## src/rtl/enc_pkg.sv

```systemverilog
// Shared types and sizing for the 32-to-5 sequential index encoder.
package enc_pkg;

  localparam int WIDTH = 32;
  localparam int IDXW  = $clog2(WIDTH);

  typedef enum logic {IDLE, DRAIN} enc_state_t;
  typedef logic [WIDTH-1:0] mask_t;
  typedef logic [IDXW-1:0]  idx_t;

endpackage

```

## src/rtl/enc32to5_if.sv

```systemverilog
// Mask-in / index-out handshake bundle; the producer/consumer side is master, the encoder is slave.
interface enc32to5_if;
  import enc_pkg::*;

  logic  in_valid;
  logic  in_ready;
  mask_t in_mask;
  logic  out_valid;
  logic  out_ready;
  idx_t  out_idx;
  logic  out_last;
  logic  busy;

  modport master (
    output in_valid, in_mask, out_ready,
    input  in_ready, out_valid, out_idx, out_last, busy
  );

  modport slave (
    input  in_valid, in_mask, out_ready,
    output in_ready, out_valid, out_idx, out_last, busy
  );

endinterface

```

## src/rtl/lsb_enc32to5.sv

```systemverilog
// Combinational lowest-set-bit encoder; one_hot_o flags a mask holding exactly one set bit.
module lsb_enc32to5
  import enc_pkg::*;
(
  input  mask_t mask_i,
  output idx_t  idx_o,
  output logic  one_hot_o
);

  // NOTE: every output gets a default before the loop so no latch is inferred.
  always_comb begin
    idx_o = '0;
    // Scanning downward lets the lowest set bit be the last (winning) assignment.
    for (int i = WIDTH - 1; i >= 0; i--) begin
      if (mask_i[i]) idx_o = idx_t'(i);
    end
  end

  assign one_hot_o = (mask_i != '0) && ((mask_i & (mask_i - mask_t'(1))) == '0);

endmodule

```

## src/rtl/enc32to5.sv

```systemverilog
// Sequential 32-to-5 index encoder: accepts a mask, then emits each set bit's index in ascending order.
module enc32to5
  import enc_pkg::*;
(
  input  logic       clk,
  input  logic       rst_n,
  enc32to5_if.slave  bus
);

  enc_state_t state_q, state_d;
  mask_t      pend_q, pend_d;
  idx_t       lsb_idx;
  logic       lsb_one_hot;

  lsb_enc32to5 u_lsb (
    .mask_i    (pend_q),
    .idx_o     (lsb_idx),
    .one_hot_o (lsb_one_hot)
  );

  always_comb begin
    state_d = state_q;
    pend_d  = pend_q;
    unique case (state_q)
      IDLE: begin
        // A zero mask is accepted and dropped without leaving IDLE.
        if (bus.in_valid && bus.in_mask != '0) begin
          pend_d  = bus.in_mask;
          state_d = DRAIN;
        end
      end
      DRAIN: begin
        if (bus.out_ready) begin
          pend_d = pend_q & ~(mask_t'(1) << lsb_idx);
          if (lsb_one_hot) state_d = IDLE;
        end
      end
      default: state_d = IDLE;
    endcase
  end

  // NOTE: state registers use non-blocking assignments so every flop samples pre-edge values.
  always_ff @(posedge clk or negedge rst_n) begin
    if (!rst_n) begin
      state_q <= IDLE;
      pend_q  <= '0;
    end else begin
      state_q <= state_d;
      pend_q  <= pend_d;
    end
  end

  // Outputs come only from registered state, so reset clears them without a clock edge.
  assign bus.in_ready  = (state_q == IDLE);
  assign bus.out_valid = (state_q == DRAIN);
  assign bus.busy      = (state_q == DRAIN);
  assign bus.out_idx   = lsb_idx;
  assign bus.out_last  = lsb_one_hot;

endmodule

```

## src/flat_wrapper.sv

```systemverilog
// flat-port wrapper written by rule: the top's interface ports become plain ports
module enc32to5_flat import enc_pkg::*;
  (clk, rst_n, bus_in_valid, bus_in_mask, bus_out_ready, bus_in_ready, bus_out_valid, bus_out_idx, bus_out_last, bus_busy);
  enc32to5_if bus_i ();
  input  logic clk;
  input  logic rst_n;
  input wire logic [$bits(bus_i.in_valid)-1:0] bus_in_valid;
  input wire logic [$bits(bus_i.in_mask)-1:0] bus_in_mask;
  input wire logic [$bits(bus_i.out_ready)-1:0] bus_out_ready;
  output wire logic [$bits(bus_i.in_ready)-1:0] bus_in_ready;
  output wire logic [$bits(bus_i.out_valid)-1:0] bus_out_valid;
  output wire logic [$bits(bus_i.out_idx)-1:0] bus_out_idx;
  output wire logic [$bits(bus_i.out_last)-1:0] bus_out_last;
  output wire logic [$bits(bus_i.busy)-1:0] bus_busy;
  assign bus_i.in_valid = bus_in_valid;
  assign bus_i.in_mask = bus_in_mask;
  assign bus_i.out_ready = bus_out_ready;
  assign bus_in_ready = bus_i.in_ready;
  assign bus_out_valid = bus_i.out_valid;
  assign bus_out_idx = bus_i.out_idx;
  assign bus_out_last = bus_i.out_last;
  assign bus_busy = bus_i.busy;
  enc32to5 u_core (.clk(clk), .rst_n(rst_n), .bus(bus_i));
endmodule
```

## config.mk

```make
export PLATFORM = asap7
export DESIGN_NAME = enc32to5_flat
export DESIGN_NICKNAME = d
export VERILOG_FILES = /design/src/rtl/enc_pkg.sv /design/src/rtl/enc32to5_if.sv /design/src/rtl/lsb_enc32to5.sv /design/src/rtl/enc32to5.sv /design/src/flat_wrapper.sv
export SDC_FILE = /design/constraint.sdc
export NUM_CORES = 1
export LEC_CHECK = 0
export ABC_AREA = 1
export BUFFER_PORTS_ARGS = -buffer_cell BUFx2_ASAP7_75t_R
export CAP_MARGIN = 10
export CORE_ASPECT_RATIO = 1.25
export CORE_MARGIN = 0.75
export CORE_UTILIZATION = 58
export CORNER = WC
export CTS_CLUSTER_DIAMETER = 30
export CTS_CLUSTER_SIZE = 25
export DETAILED_ROUTE_END_ITERATION = 7
export MAX_ROUTING_LAYER = M5
export PLACE_DENSITY = 0.83
export REMOVE_ABC_BUFFERS = 1
export SLEW_MARGIN = 20
export SYNTH_ARGS = -nofsm -noshare
export SYNTH_HDL_FRONTEND = slang
export SYNTH_SLANG_ARGS = --single-unit
```

## constraint.sdc

```tcl
# times in ps, capacitances in fF
create_clock -name clk -period 644 [get_ports clk]
set_input_delay 0 -clock clk [delete_from_list [all_inputs] [get_ports clk]]
set_output_delay 0 -clock clk [all_outputs]
set_load 10 [all_outputs]
```

== Word-level counts from Yosys, hierarchy flattened ==
Cells that the tools add are included.

* $add $sub $neg: 1
* Bitwise logic cells: 4
* Eq/ne operators: 2
* Muxes and demuxes: 39
* Reductions and logical operators: 6
* Shift-type cells: 1

{| class="wikitable"
|+ Operator list
! cell !! number
|-
| 5-bit two-way mux || 32
|-
| 32-bit bitwise AND || 2
|-
| 32-bit two-way mux || 2
|-
| 32-bit one-hot mux with 2 select lines || 1
|-
| 32-bit nonzero test || 2
|-
| 32-bit logical NOT || 1
|-
| 32-bit NOT || 1
|-
| 1-bit by 5-bit << shifter with 32-bit output (first input constant) || 1
|-
| 32-bit by 1-bit subtractor with 32-bit output (second input constant) || 1
|-
| 1-bit two-way mux || 3
|-
| 1-bit logical AND || 2
|-
| 2-bit by 1-bit != test with 1-bit output (second input constant) || 1
|-
| 2-bit != test (second input constant) || 1
|-
| 1-bit one-hot mux with 2 select lines || 1
|-
| 2-bit AND reduction || 1
|-
| 1-bit NOT || 1
|}

* Bits in registers: 33
* Word-level logic and storage cells: 55
* Output and inout port bits: 9
* Input bits: 36

== Logic depth before layout (Yosys ltp) ==
Gate-level depths: netlist of run 1.

* Depth after elaboration: 37
* Mapped depth: 16
* Mapped depth without buffers: 16

== Hierarchy ==
Synthesis of run 1 repeated with hierarchy kept, for this count alone.

* Cell total of the unflattened synthesis: 511
* Area, all modules: 59.136 sq um

{| class="wikitable"
|+ By module, submodules not included
! module !! area each (sq um) !! cells each !! instances !! sequential area each (sq um)
|-
| enc32to5 || 46.743 || 372 || 1 || 12.510
|-
| lsb_enc32to5 || 12.393 || 139 || 1 || 0.000
|}

== Least setup slack after synthesis of run 1 ==
Ideal clock, no wire load.

* Path kind: flip-flop to flip-flop
* Start: reg u_core.state_q (netlist: u_core.bus.busy)
* End: reg u_core.pend_q[21]
* Library setup time: 34.2 ps
* Stages on the path, launching flop included: 9
* Required time: 609.8 ps
* Arrival time: 509.7 ps
* Buffers on the path: 3
* Period minus slack after synthesis: 543.9 ps
* Path slack: 100.1 ps
* Cell sequence: DFFASRHQNx1 BUFx2 AND3x1 INVx1 AND2x2 INVx1 BUFx2 BUFx2 OA21x2

* Longest elaborated chain between the ends: 3
* Elaborated cells between the ends (all ways): 5
* Classes of those cells: 2 x eq/ne; 1 x mux; 1 x bitwise; 1 x reduce/logical

{| class="wikitable"
|+ RTL lines
! element !! RTL line !! text
|-
| start: declaration || enc32to5.sv:10 || <nowiki>enc_state_t state_q, state_d;</nowiki>
|-
| start signal: assignment || enc32to5.sv:48 || <nowiki>state_q <= state_d;</nowiki>
|-
| 1-bit NOT || enc32to5.sv:24 || <nowiki>unique case (state_q)</nowiki>
|-
| 2-bit by 1-bit != test with 1-bit output (no source line) || - ||
|-
| 2-bit AND reduction (no source line) || - ||
|-
| end signal: assignment || enc32to5.sv:49 || <nowiki>pend_q <= pend_d;</nowiki>
|-
| end: declaration || enc32to5.sv:11 || <nowiki>mask_t pend_q, pend_d;</nowiki>
|}

Parallel ways exist; a longest one is shown, timed or not.
A chain may end at the register's enable or synchronous reset.

== Final worst setup path of run 1 ==
* Start: reg u_core.pend_q[0]
* End: out bus_out_last

* Longest elaborated chain between the ends: 4
* Elaborated cells between the ends (all ways): 5
* Classes of those cells: 1 x add/sub; 1 x bitwise; 3 x reduce/logical

{| class="wikitable"
|+ RTL lines
! element !! RTL line !! text
|-
| 32-bit by 1-bit subtractor with 32-bit output || lsb_enc32to5.sv:19 || <nowiki>assign one_hot_o = (mask_i != '0) && ((mask_i & (mask_i - mask_t'(1))) == '0);</nowiki>
|-
| 32-bit bitwise AND || lsb_enc32to5.sv:19 ||
|-
| 32-bit logical NOT || lsb_enc32to5.sv:19 ||
|-
| 1-bit logical AND (*) || lsb_enc32to5.sv:19 ||
|-
| end: declaration || flat_wrapper.sv:13 || <nowiki>output wire logic [$bits(bus_i.out_last)-1:0] bus_out_last;</nowiki>
|}

Mark *: on every way between the ends. The rest lies on a longest branch, timed or not.

==> metrics.txt, run 1 <==
final non-filler cell total=537; Place WS=~77 ps; Design Area, Final=~50 um^2; worst slew pin tran=235 ps; placed cells=455; Slowest cell on crit path=DFFASRHQNx1; final worst path period need=about 630 ps; RSZ-0062 raised after global routing=yes; ANT cells=0; GP Congestion=roughly 0.73; fraction of layout cells with a size suffix above 1=around two fifths; failing checks=negative hold slack; Unique masters post-synth=34; sequential share of the synthesized area=between 30% and 40%; DRC viols=0; Pre-antenna DRT Iters=4; grt ovf=0; Row Count=34; setup ws final=roughly 11 ps; Worst Setup End Kind=output port; CP Max Fanout=6; P per Cell Area=between 6000 and 7000 nW/um^2; Worst EP arrival=between 600 and 700 ps; most frequent cells in the layout=BUFx2 (129), AO21x1 (48), INVx1 (36), DFFASRHQNx1 (33), TIEHIx1 (33); Crit Path Category=flop to output port; Pwr Total=around 0.31 mW; Async SR Flop Fraction=100%; peak supply drop=between 1 and 1.5 mV; Hold Vio Cnt, Final=1; critical path's largest stage delay=between 100 and 150 ps; Post-Syn Area=around 40 um^2; Post-DP Area=44.9 um^2; CTS sink count=33; Crit path required time=around 640 ps; Die Y=roughly 11 um; drt total wl=between 900 and 1000 um; Setup TNS=0 ps; NumNets Final=about 500; GRT Total Usage=~16%; hold_ws=-0.516 ps; clk buf depth=2; crit start category=flop; Synth area leaders=DFFASRHQNx1 (31%), AO21x1 (11%), NAND2x1 (5.9%), AOI21x1 (5.0%), OA21x2 (4.9%); Core Area=approximately 68 um^2; largest net degree at the start of global routing=37; final setup vio count=0; Peak Freq=around 1.6 GHz; HPWL after DPL=roughly 660 um; Mapped Avg Cell Area=approximately 0.12 um^2; worst-skew pair later-pin latency=about 80 ps; Die W=8.91 um; Final ANT Viol Nets=0; cell chosen for the clock root=BUFx2; # port buffers=44; Tcrit/Tclk final=around 98%; starting DRC count in detailed routing=57; Leak Pwr=521 nW; vias post-DR=3647; Synth top area share=roughly a third; Slew HR=a little over a quarter; first-pass GRT wire length=1500 um; Via density=slightly below 7; Yosys reg bits=33; Syn-to-layout area delta=28.9%; Max Slew Vio Count=0; CTS buffer count=5; outcome=finished, violations left; skew final=around 9.5 ps; Reg clk slew, reported paths=between 50 and 60 ps; Max H-tree Level=2; Die ar.=roughly 96 um^2; Syn. warnings=1; TritonCTS clock tree=built; Routed WL per cell=1.79 um; dominant cell type by area after synthesis=DFFASRHQNx1; Top FF cell, synth=DFFASRHQNx1; crit path cell chain=AND2x4, AND3x1, AND3x2, AND3x4, AND4x2, AND3x4, AND2x4, AOI211x1, NAND3x1, NOR2x1, BUFx6f; # IOs=between 40 and 50; Max-Cap Viols=0; Initial Util=around 59%; most common cell after layout, fill and taps aside=BUFx2; worst min path class=input port to async pin; fin util=75.5%; Mapped Cells=roughly 330; vias in the first global route=approximately 3.3k
==> path summary, 6_finish.rpt <==
kind / startpoint / end / slack, ps / depth (start not counted)
min in group clk: bus_in_mask[18] / u_core.pend_q[18]$_DFFE_PN0P_ / 3 / 5
setup / recovery: u_core.pend_q[0]$_DFFE_PN0P_ / bus_out_last / 11 / 11
max in group asynchronous: rst_n / u_core.pend_q[23]$_DFFE_PN0P_ / 584 / 3
setup reg to reg: u_core.pend_q[0]$_DFFE_PN0P_ / u_core.pend_q[29]$_DFFE_PN0P_ / 81 / 11
hold reg to reg: u_core.pend_q[7]$_DFFE_PN0P_ / u_core.pend_q[7]$_DFFE_PN0P_ / 95 / 1
hold / removal: rst_n / u_core.pend_q[14]$_DFFE_PN0P_ / -0.5 / 3
==> per-layer routing <==
metal	routed length (um)	part of all wire, %	vias up	track usage [%]
M1	-	-	1382	-
M2	291	30	1945	25.9
M3	532	55	277	29.4
M4	106	11	43	2.19
M5	29	3.0	0	3.13
M6	0	0	0	-
M7	0	0	-	-
==> cell usage after synthesis (2+ instances only) <==
master and number:
NAND3x1 2, DFFASRHQNx1 33, AOI21x1 17, BUFx3 2, AND3x4 2, INVx1 36
OA211x2 7, AND3x1 12, AO22x1 3, AOI22x1 3, AND4x1 4, AND2x2 19
NOR3x1 2, OA21x2 19, AND2x4 4, AO21x1 48, NAND2x1 27, AO32x1 9
BUFx2 19, OR4x1 9, INVx2 2, NOR2x1 18, OR3x1 6, OA22x2 2
OAI21x1 14
==> cell type report <==
cell class	count	area, um^2
clock buffer	8	0.846
fill	352	16.6
inverter	38	1.69
multi-input combinational	232	23.6
sequential	33	12.5
tap	68	1.98
tie	33	1.44
timing repair buffer	125	9.20
==> power breakdown <==
part           leakage (nW)  switching [mW]  total [mW]  internal, mW
Combinational           431           0.102       0.190        0.0876
Sequential             75.6          0.0221      0.0873        0.0651
Clock                  14.1          0.0167      0.0343        0.0175
Total                   521           0.141       0.311         0.170
==> state kept, by name, indices dropped and copies added, names as in the netlist <==
name,count
u_core.bus.busy,1
u_core.pend_q,32
==> worst max-delay path: cells and delay by family (launching register included) <==
kind / cells / cell delay, ps
buffers and inverters: 1 / 40
AND/OR/NAND/NOR: 9 / 391
AO/OA/AOI/OAI: 1 / 16
flip-flops: 1 / 103
==> kinds of logic after synthesis <==
kind of cell	count (synthesis)	synth area share, %
other	1	0.110
DFF	33	31.5
buffers and inverters	62	9.27
AOI/OAI and AO/OA	124	32.8
and+or+nand+nor	108	26.3
==> repair_timing <==
| item | in CTS | in global routing |
|---|---|---|
| setup endpoints to repair | 1 | 2 |
| setup buffers | 6 | 9 |
| pin swaps | 0 | 5 |
| gates resized for setup | 0 | 5 |
| endpoints found under the hold margin | 66 | 5 |
| hold buffers | 54 | 5 |
No activity file was read; power rests on OpenSTA's default activity.
==> inputs of run 2 (changes only) <==
--- a/config.mk
+++ b/config.mk
@@ -10,13 +10,13 @@
 export CAP_MARGIN = 10
 export CORE_ASPECT_RATIO = 1.25
 export CORE_MARGIN = 0.75
-export CORE_UTILIZATION = 58
+export CORE_UTILIZATION = 60
 export CORNER = WC
 export CTS_CLUSTER_DIAMETER = 30
 export CTS_CLUSTER_SIZE = 25
 export DETAILED_ROUTE_END_ITERATION = 7
 export MAX_ROUTING_LAYER = M5
-export PLACE_DENSITY = 0.83
+export PLACE_DENSITY = 0.85
 export REMOVE_ABC_BUFFERS = 1
 export SLEW_MARGIN = 20
 export SYNTH_ARGS = -nofsm -noshare
==> constraint.sdc (replaced) <==
# times in ps, capacitances in fF
create_clock -name clk -period 800 [get_ports clk]
set_input_delay 0 -clock clk [delete_from_list [all_inputs] [get_ports clk]]
set_output_delay 0 -clock clk [all_outputs]
set_load 10 [all_outputs]
==> metrics.txt, run 2 (synthesis results as in run 1) <==
CP Max Fanout=7; final setup vio count=0; cell chosen for the clock root=BUFx2; HPWL after DPL=670 um; DRC viols=0; outcome=finished clean; Leak Pwr=around 480 nW; worst min path class=input port to async pin; first-pass GRT wire length=approximately 1500 um; crit start category=flop; postcts setup bufs=0; Post-DP Area=approximately 45 um^2; Max-Cap Viols=0; starting DRC count in detailed routing=just over 90; Crit path required time=800 ps; peak supply drop=around 1.0 mV; crit path cell chain=AND2x4, AND3x1, AND3x2, AND3x4, AND4x2, AND3x4, AO21x1, AND2x2, NAND3x1, NOR2x1, BUFx2; largest net degree at the start of global routing=37; Slowest cell on crit path=DFFASRHQNx1; Final ANT Viol Nets=0; GRT Total Usage=around 16%; Worst Setup End Kind=output port; Core Area=approximately 64 um^2; TritonCTS clock tree=built; Crit Path Category=flop to output port; Syn-to-layout area delta=23.2%; worst-skew pair later-pin latency=between 70 and 80 ps; Die ar.=between 90 and 100 um^2; vias in the first global route=approximately 3.3k; drt total wl=approximately 900 um; Via density=a little under 7; NumNets Final=approximately 480; Max Slew Vio Count=0; worst slew pin tran=roughly 240 ps; Peak Freq=around 1.5 GHz; P per Cell Area=4810 nW/um^2; RSZ-0062 raised after global routing=no; Initial Util=61.7%; final worst path period need=around 670 ps; most common cell after layout, fill and taps aside=BUFx2; Most Frequent Cell on Critical Path=AND3x4; CTS sink count=33; GP Congestion=about 0.65; Routed WL per cell=~1.8 um; Design Area, Final=a little under 50 um^2; critical path's largest stage delay=112 ps; clk buf depth=2; # IOs=45; most frequent cells in the layout=BUFx2 (106), AO21x1 (48), INVx1 (36), DFFASRHQNx1 (33), TIEHIx1 (33); Die W=8.78 um; skew final=between 7 and 8 ps; WL M4=between 90 and 100 um; hold_ws=approximately 1.5 ps; M2 WL=about 290 um; Worst EP arrival=approximately 670 ps; fraction of layout cells with a size suffix above 1=a little under two fifths; Tcrit/Tclk final=a little over four fifths; Reg clk slew, reported paths=between 40 and 50 ps; grt ovf=0; Largest register FFs=32; fillcell total=between 300 and 400; WL M3=about 490 um; vias post-DR=3447; CTS buffer count=5; Die Y=10.6 um; Pre-antenna DRT Iters=4; ANT cells=0; Max H-tree Level=2; Hold Vio Cnt, Final=0; # port buffers=44; Slew HR=a little over a quarter; largest reg by FF count=u_core.pend_q; r2r setup slk=between 150 and 200 ps; Row Count=33
run 2: changes by cell type in the layout (fill, tap and decap cells not counted):
cell    previous run  this run
BUFx6f             1         0
BUFx2            129       106
BUFx8              0         1
AND3x2             2         1
BUFx10             2         0
AND2x4             5         4
AND3x1            11        12
AND2x2            18        19
BUFx3              1         0
run 2: worst max-delay path: cells and delay by family (launching register included):
family / cells / cell delay (ps)
AND/OR/NAND/NOR: 9 / 377
flip-flops: 1 / 112
buffers and inverters: 1 / 61
AO/OA/AOI/OAI: 1 / 37
run 2: per-stage QoR:
| stage | std cells | setup slack, ps | total power, mW | setup TNS (ps) | utilization [%] |
|---|---|---|---|---|---|
| after floorplan | 336 | -228 | 0.187 | -4372 | - |
| after global placement | 451 | 195 | 0.208 | 0 | 69.3 |
| after detailed placement | 451 | 191 | 0.209 | 0 | 69.3 |
| after CTS | 507 | 134 | 0.234 | 0 | 75.8 |
| after global routing | 509 | 111 | 0.244 | 0 | 76.0 |
| final | 509 | 133 | 0.236 | 0 | 76.0 |
run 2: metal layers:
metal / vias up / share of wire [%] / GRT usage, %
M7: - / 0 / -
M6: 0 / 0 / -
M5: 0 / 3.4 / 3.62
M4: 38 / 10 / 2.35
M3: 265 / 54 / 27.8
M2: 1813 / 32 / 25.9
M1: 1331 / - / -
run 2: final timing paths:
kind | cells after the start | start | end
min in group clk | 5 | bus_in_mask[22] | u_core.pend_q[22]$_DFFE_PN0P_
worst max-delay path | 11 | u_core.pend_q[3]$_DFFE_PN0P_ | bus_out_last
max in group asynchronous | 3 | rst_n | u_core.pend_q[28]$_DFFE_PN0P_
worst min register to register | 1 | u_core.pend_q[7]$_DFFE_PN0P_ | u_core.pend_q[7]$_DFFE_PN0P_
worst max register to register | 8 | u_core.bus.busy$_DFF_PN0_ | u_core.pend_q[28]$_DFFE_PN0P_
worst min-delay path | 3 | rst_n | u_core.pend_q[11]$_DFFE_PN0P_
run 2: layout make-up:
class	count	area, um^2	share of cell area, %
Clock buffer	7	0.612	1.25
Tie cell	33	1.44	2.95
Sequential cell	33	12.5	25.5
Inverter	38	1.69	3.45
Tap cell	66	1.92	3.93
Timing Repair Buffer	100	7.29	14.9
Multi-Input combinational cell	232	23.5	48.0
run 2: report_power, final:
group | internal [mW] | switching [mW]
Clock | 0.00921 | 0.0124
Sequential | 0.0524 | 0.0208
Combinational | 0.0646 | 0.0757
Total | 0.126 | 0.109
run 2: what timing repair did:
| action | CTS | global route |
|---|---|---|
| hold endpoints to repair | 64 | 2 |
| resized for setup | 0 | 0 |
| hold buffers | 49 | 2 |
==> inputs of run 3 (changes only) <==
--- a/config.mk
+++ b/config.mk
@@ -10,13 +10,13 @@
 export CAP_MARGIN = 10
 export CORE_ASPECT_RATIO = 1.25
 export CORE_MARGIN = 0.75
-export CORE_UTILIZATION = 60
+export CORE_UTILIZATION = 53
 export CORNER = WC
 export CTS_CLUSTER_DIAMETER = 30
 export CTS_CLUSTER_SIZE = 25
 export DETAILED_ROUTE_END_ITERATION = 7
 export MAX_ROUTING_LAYER = M5
-export PLACE_DENSITY = 0.85
+export PLACE_DENSITY = 0.8
 export REMOVE_ABC_BUFFERS = 1
 export SLEW_MARGIN = 20
 export SYNTH_ARGS = -nofsm -noshare
==> constraint.sdc (replaced) <==
# times in ps, capacitances in fF
create_clock -name clk -period 550 [get_ports clk]
set_input_delay 0 -clock clk [delete_from_list [all_inputs] [get_ports clk]]
set_output_delay 0 -clock clk [all_outputs]
set_load 10 [all_outputs]
==> metrics.txt, run 3 (synthesis results as in run 1) <==
Pre-antenna DRT Iters=4; sw power=roughly 0.17 mW; Initial Util=54.5%; most common cell after layout, fill and taps aside=BUFx2; Largest register FFs=32; r2r setup slk=-40 ps; WL M4=~100 um; Core Area=73.0 um^2; Max H-tree Level=2; CTS sink count=33; Most Frequent Cell on Critical Path=AND3x4; Crit path required time=about 550 ps; Pint=about 0.21 mW; starting DRC count in detailed routing=86; fraction of layout cells with a size suffix above 1=a little under half; drt total wl=roughly 1000 um; P per Cell Area=7110 nW/um^2; fillcell total=400; Hold Vio Cnt, Final=0; Comb pwr share=approximately two thirds; Worst EP arrival=between 600 and 700 ps; TritonCTS clock tree=built; CP Max Fanout=4; Worst Setup End Kind=output port; largest reg by FF count=u_core.pend_q; outcome=finished, violations left; DRC viols=0; HP Start=bus_in_mask[3]; clk buf depth=2; crit start category=flop; Die W=~9.2 um; Routed WL per cell=between 1.5 and 2 um; Die ar.=between 100 and 150 um^2; worst hold endpoint=u_core.pend_q[3]$_DFFE_PN0P_; grt ovf=0; # port buffers=44; GP Congestion=0.635; largest net degree at the start of global routing=37; switch share=45.1%; worst reg-to-reg path cell count=13; Reg2Reg Launch Point=u_core.pend_q[4]$_DFFE_PN0P_; Crit Path Category=flop to output port; first-pass GRT wire length=1600 um; Leak Pwr=about 560 nW; Peak Freq=between 1.5 and 2 GHz; HPWL after DPL=between 700 and 800 um; Final ANT Viol Nets=0; ANT cells=0; hold_ws=2.30 ps; RSZ-0062 raised after global routing=yes; Max-Cap Viols=0; most frequent cells in the layout=BUFx2 (145), AO21x1 (48), INVx1 (33), DFFASRHQNx1 (33), TIEHIx1 (33); sequential share of power=23.9%; peak supply drop=approximately 1.7 mV; placed cells=a little under 500; Die Y=between 10 and 15 um; CTS buffer count=5; Slowest cell on crit path=DFFASRHQNx1; worst min path class=input port to flop; NumNets Final=around 530; Syn-to-layout area delta=34.6%; GRT Total Usage=15.5%; worst slew pin tran=234 ps; final worst path period need=~600 ps; setup ws final=-57.5 ps; vias in the first global route=about 3.6k; Max Slew Vio Count=0; Slew HR=about 27%; cell chosen for the clock root=BUFx2; Reg clk slew, reported paths=49 ps; Via density=6.59; WL M3=between 500 and 600 um; failing checks=negative setup slack; M2 WL=314 um; Row Count=35; skew final=between 7 and 8 ps; crit path cell chain=AND2x4, AND3x1, AND3x2, AND3x4, AND4x2, AND3x4, AO21x1, AND2x2, NAND3x2, NOR2x1, BUFx6f; final setup vio count=3; Tcrit/Tclk final=110%; # IOs=45; WHS Path Cells=4; worst-skew pair later-pin latency=between 70 and 80 ps; RR Endpoint=u_core.bus.busy$_DFF_PN0_; vias post-DR=3702; final non-filler cell total=562; Pwr Total=around 0.38 mW; critical path's largest stage delay=slightly above 100 ps; clock network fraction of total power=a little under 8%
[run 3: cell count changes in the layout (fill, tap and decap cells not counted), sizes merged]
| cell | before | now |
|---|---|---|
| BUF | 107 | 156 |
[run 3: metrics by stage]
stage	setup WS [ps]	area (um^2)	utilization [%]	setup TNS [ps]
after floorplan	-478	39.2	-	-12372
after global placement	8.91	46.7	64.1	0
after detailed placement	0.685	46.7	64.1	0
after CTS	-52.1	52.3	71.7	-67.1
after global routing	-71.2	53.6	73.4	-164
final	-57.5	53.6	73.4	-109
[run 3: timing repair]
action | 4_1_cts | 5_1_grt
setup buffers | 16 | 6
pin swaps | 9 | 12
hold buffers | 49 | 3
endpoints found under the hold margin | 64 | 3
endpoints found under the setup margin | 4 | 5
resized for setup | 8 | 17
[run 3: cell type report]
| class | count | area, um^2 | share of cell area, % |
|---|---|---|---|
| inverters | 38 | 1.74 | 3.24 |
| clock buffers | 8 | 0.583 | 1.09 |
| tie cells | 33 | 1.44 | 2.70 |
| multi-input cells | 232 | 24.1 | 45.0 |
| repair buffers | 148 | 11.2 | 20.8 |
| well taps | 70 | 2.04 | 3.81 |
| flip-flops and latches | 33 | 12.5 | 23.4 |
[run 3: routing by layer]
metal  share of wire (%)  up-vias  global-route usage, %
M5                   3.5        0                   3.30
M3                    55      264                   27.4
M4                    10       43                   2.08
M7                     0        -                      -
M2                    32     1968                   24.6
M6                     0        0                      -
M1                     -     1427                      -
[run 3: worst max-delay path, delay by kind of cell (launching register included)]
kind | cells | cell delay [ps]
AO/OA/AOI/OAI | 1 | 32
flip-flops | 1 | 101
buffers and inverters | 1 | 39
AND/OR/NAND/NOR | 9 | 356
[run 3: power by group through the flow]
stage               registers, mW  clock network, mW  logic, mW
finish                     0.0909             0.0295      0.261
global route               0.0921             0.0311      0.270
CTS                        0.0899             0.0296      0.247
detailed placement         0.0936                  0      0.226
global placement           0.0930                  0      0.224
floorplan                   0.105                  0      0.167
[run 3: how the worst max path moves through the flow]
| stage | slack (ps) | startpoint | cells after the start | to |
|---|---|---|---|---|
| floorplan | -478 | u_core.bus.busy$_DFF_PN0_ | 6 | u_core.pend_q[18]$_DFFE_PN0P_ |
| global placement | 9 | u_core.pend_q[3]$_DFFE_PN0P_ | 11 | bus_out_last |
| detailed placement | 0.7 | u_core.pend_q[3]$_DFFE_PN0P_ | 11 | u_core.bus.busy$_DFF_PN0_ |
| CTS | -52 | u_core.pend_q[0]$_DFFE_PN0P_ | 11 | bus_out_last |
| global route | -71 | u_core.pend_q[4]$_DFFE_PN0P_ | 11 | bus_out_last |
| finish | -57 | u_core.pend_q[4]$_DFFE_PN0P_ | 11 | bus_out_last |
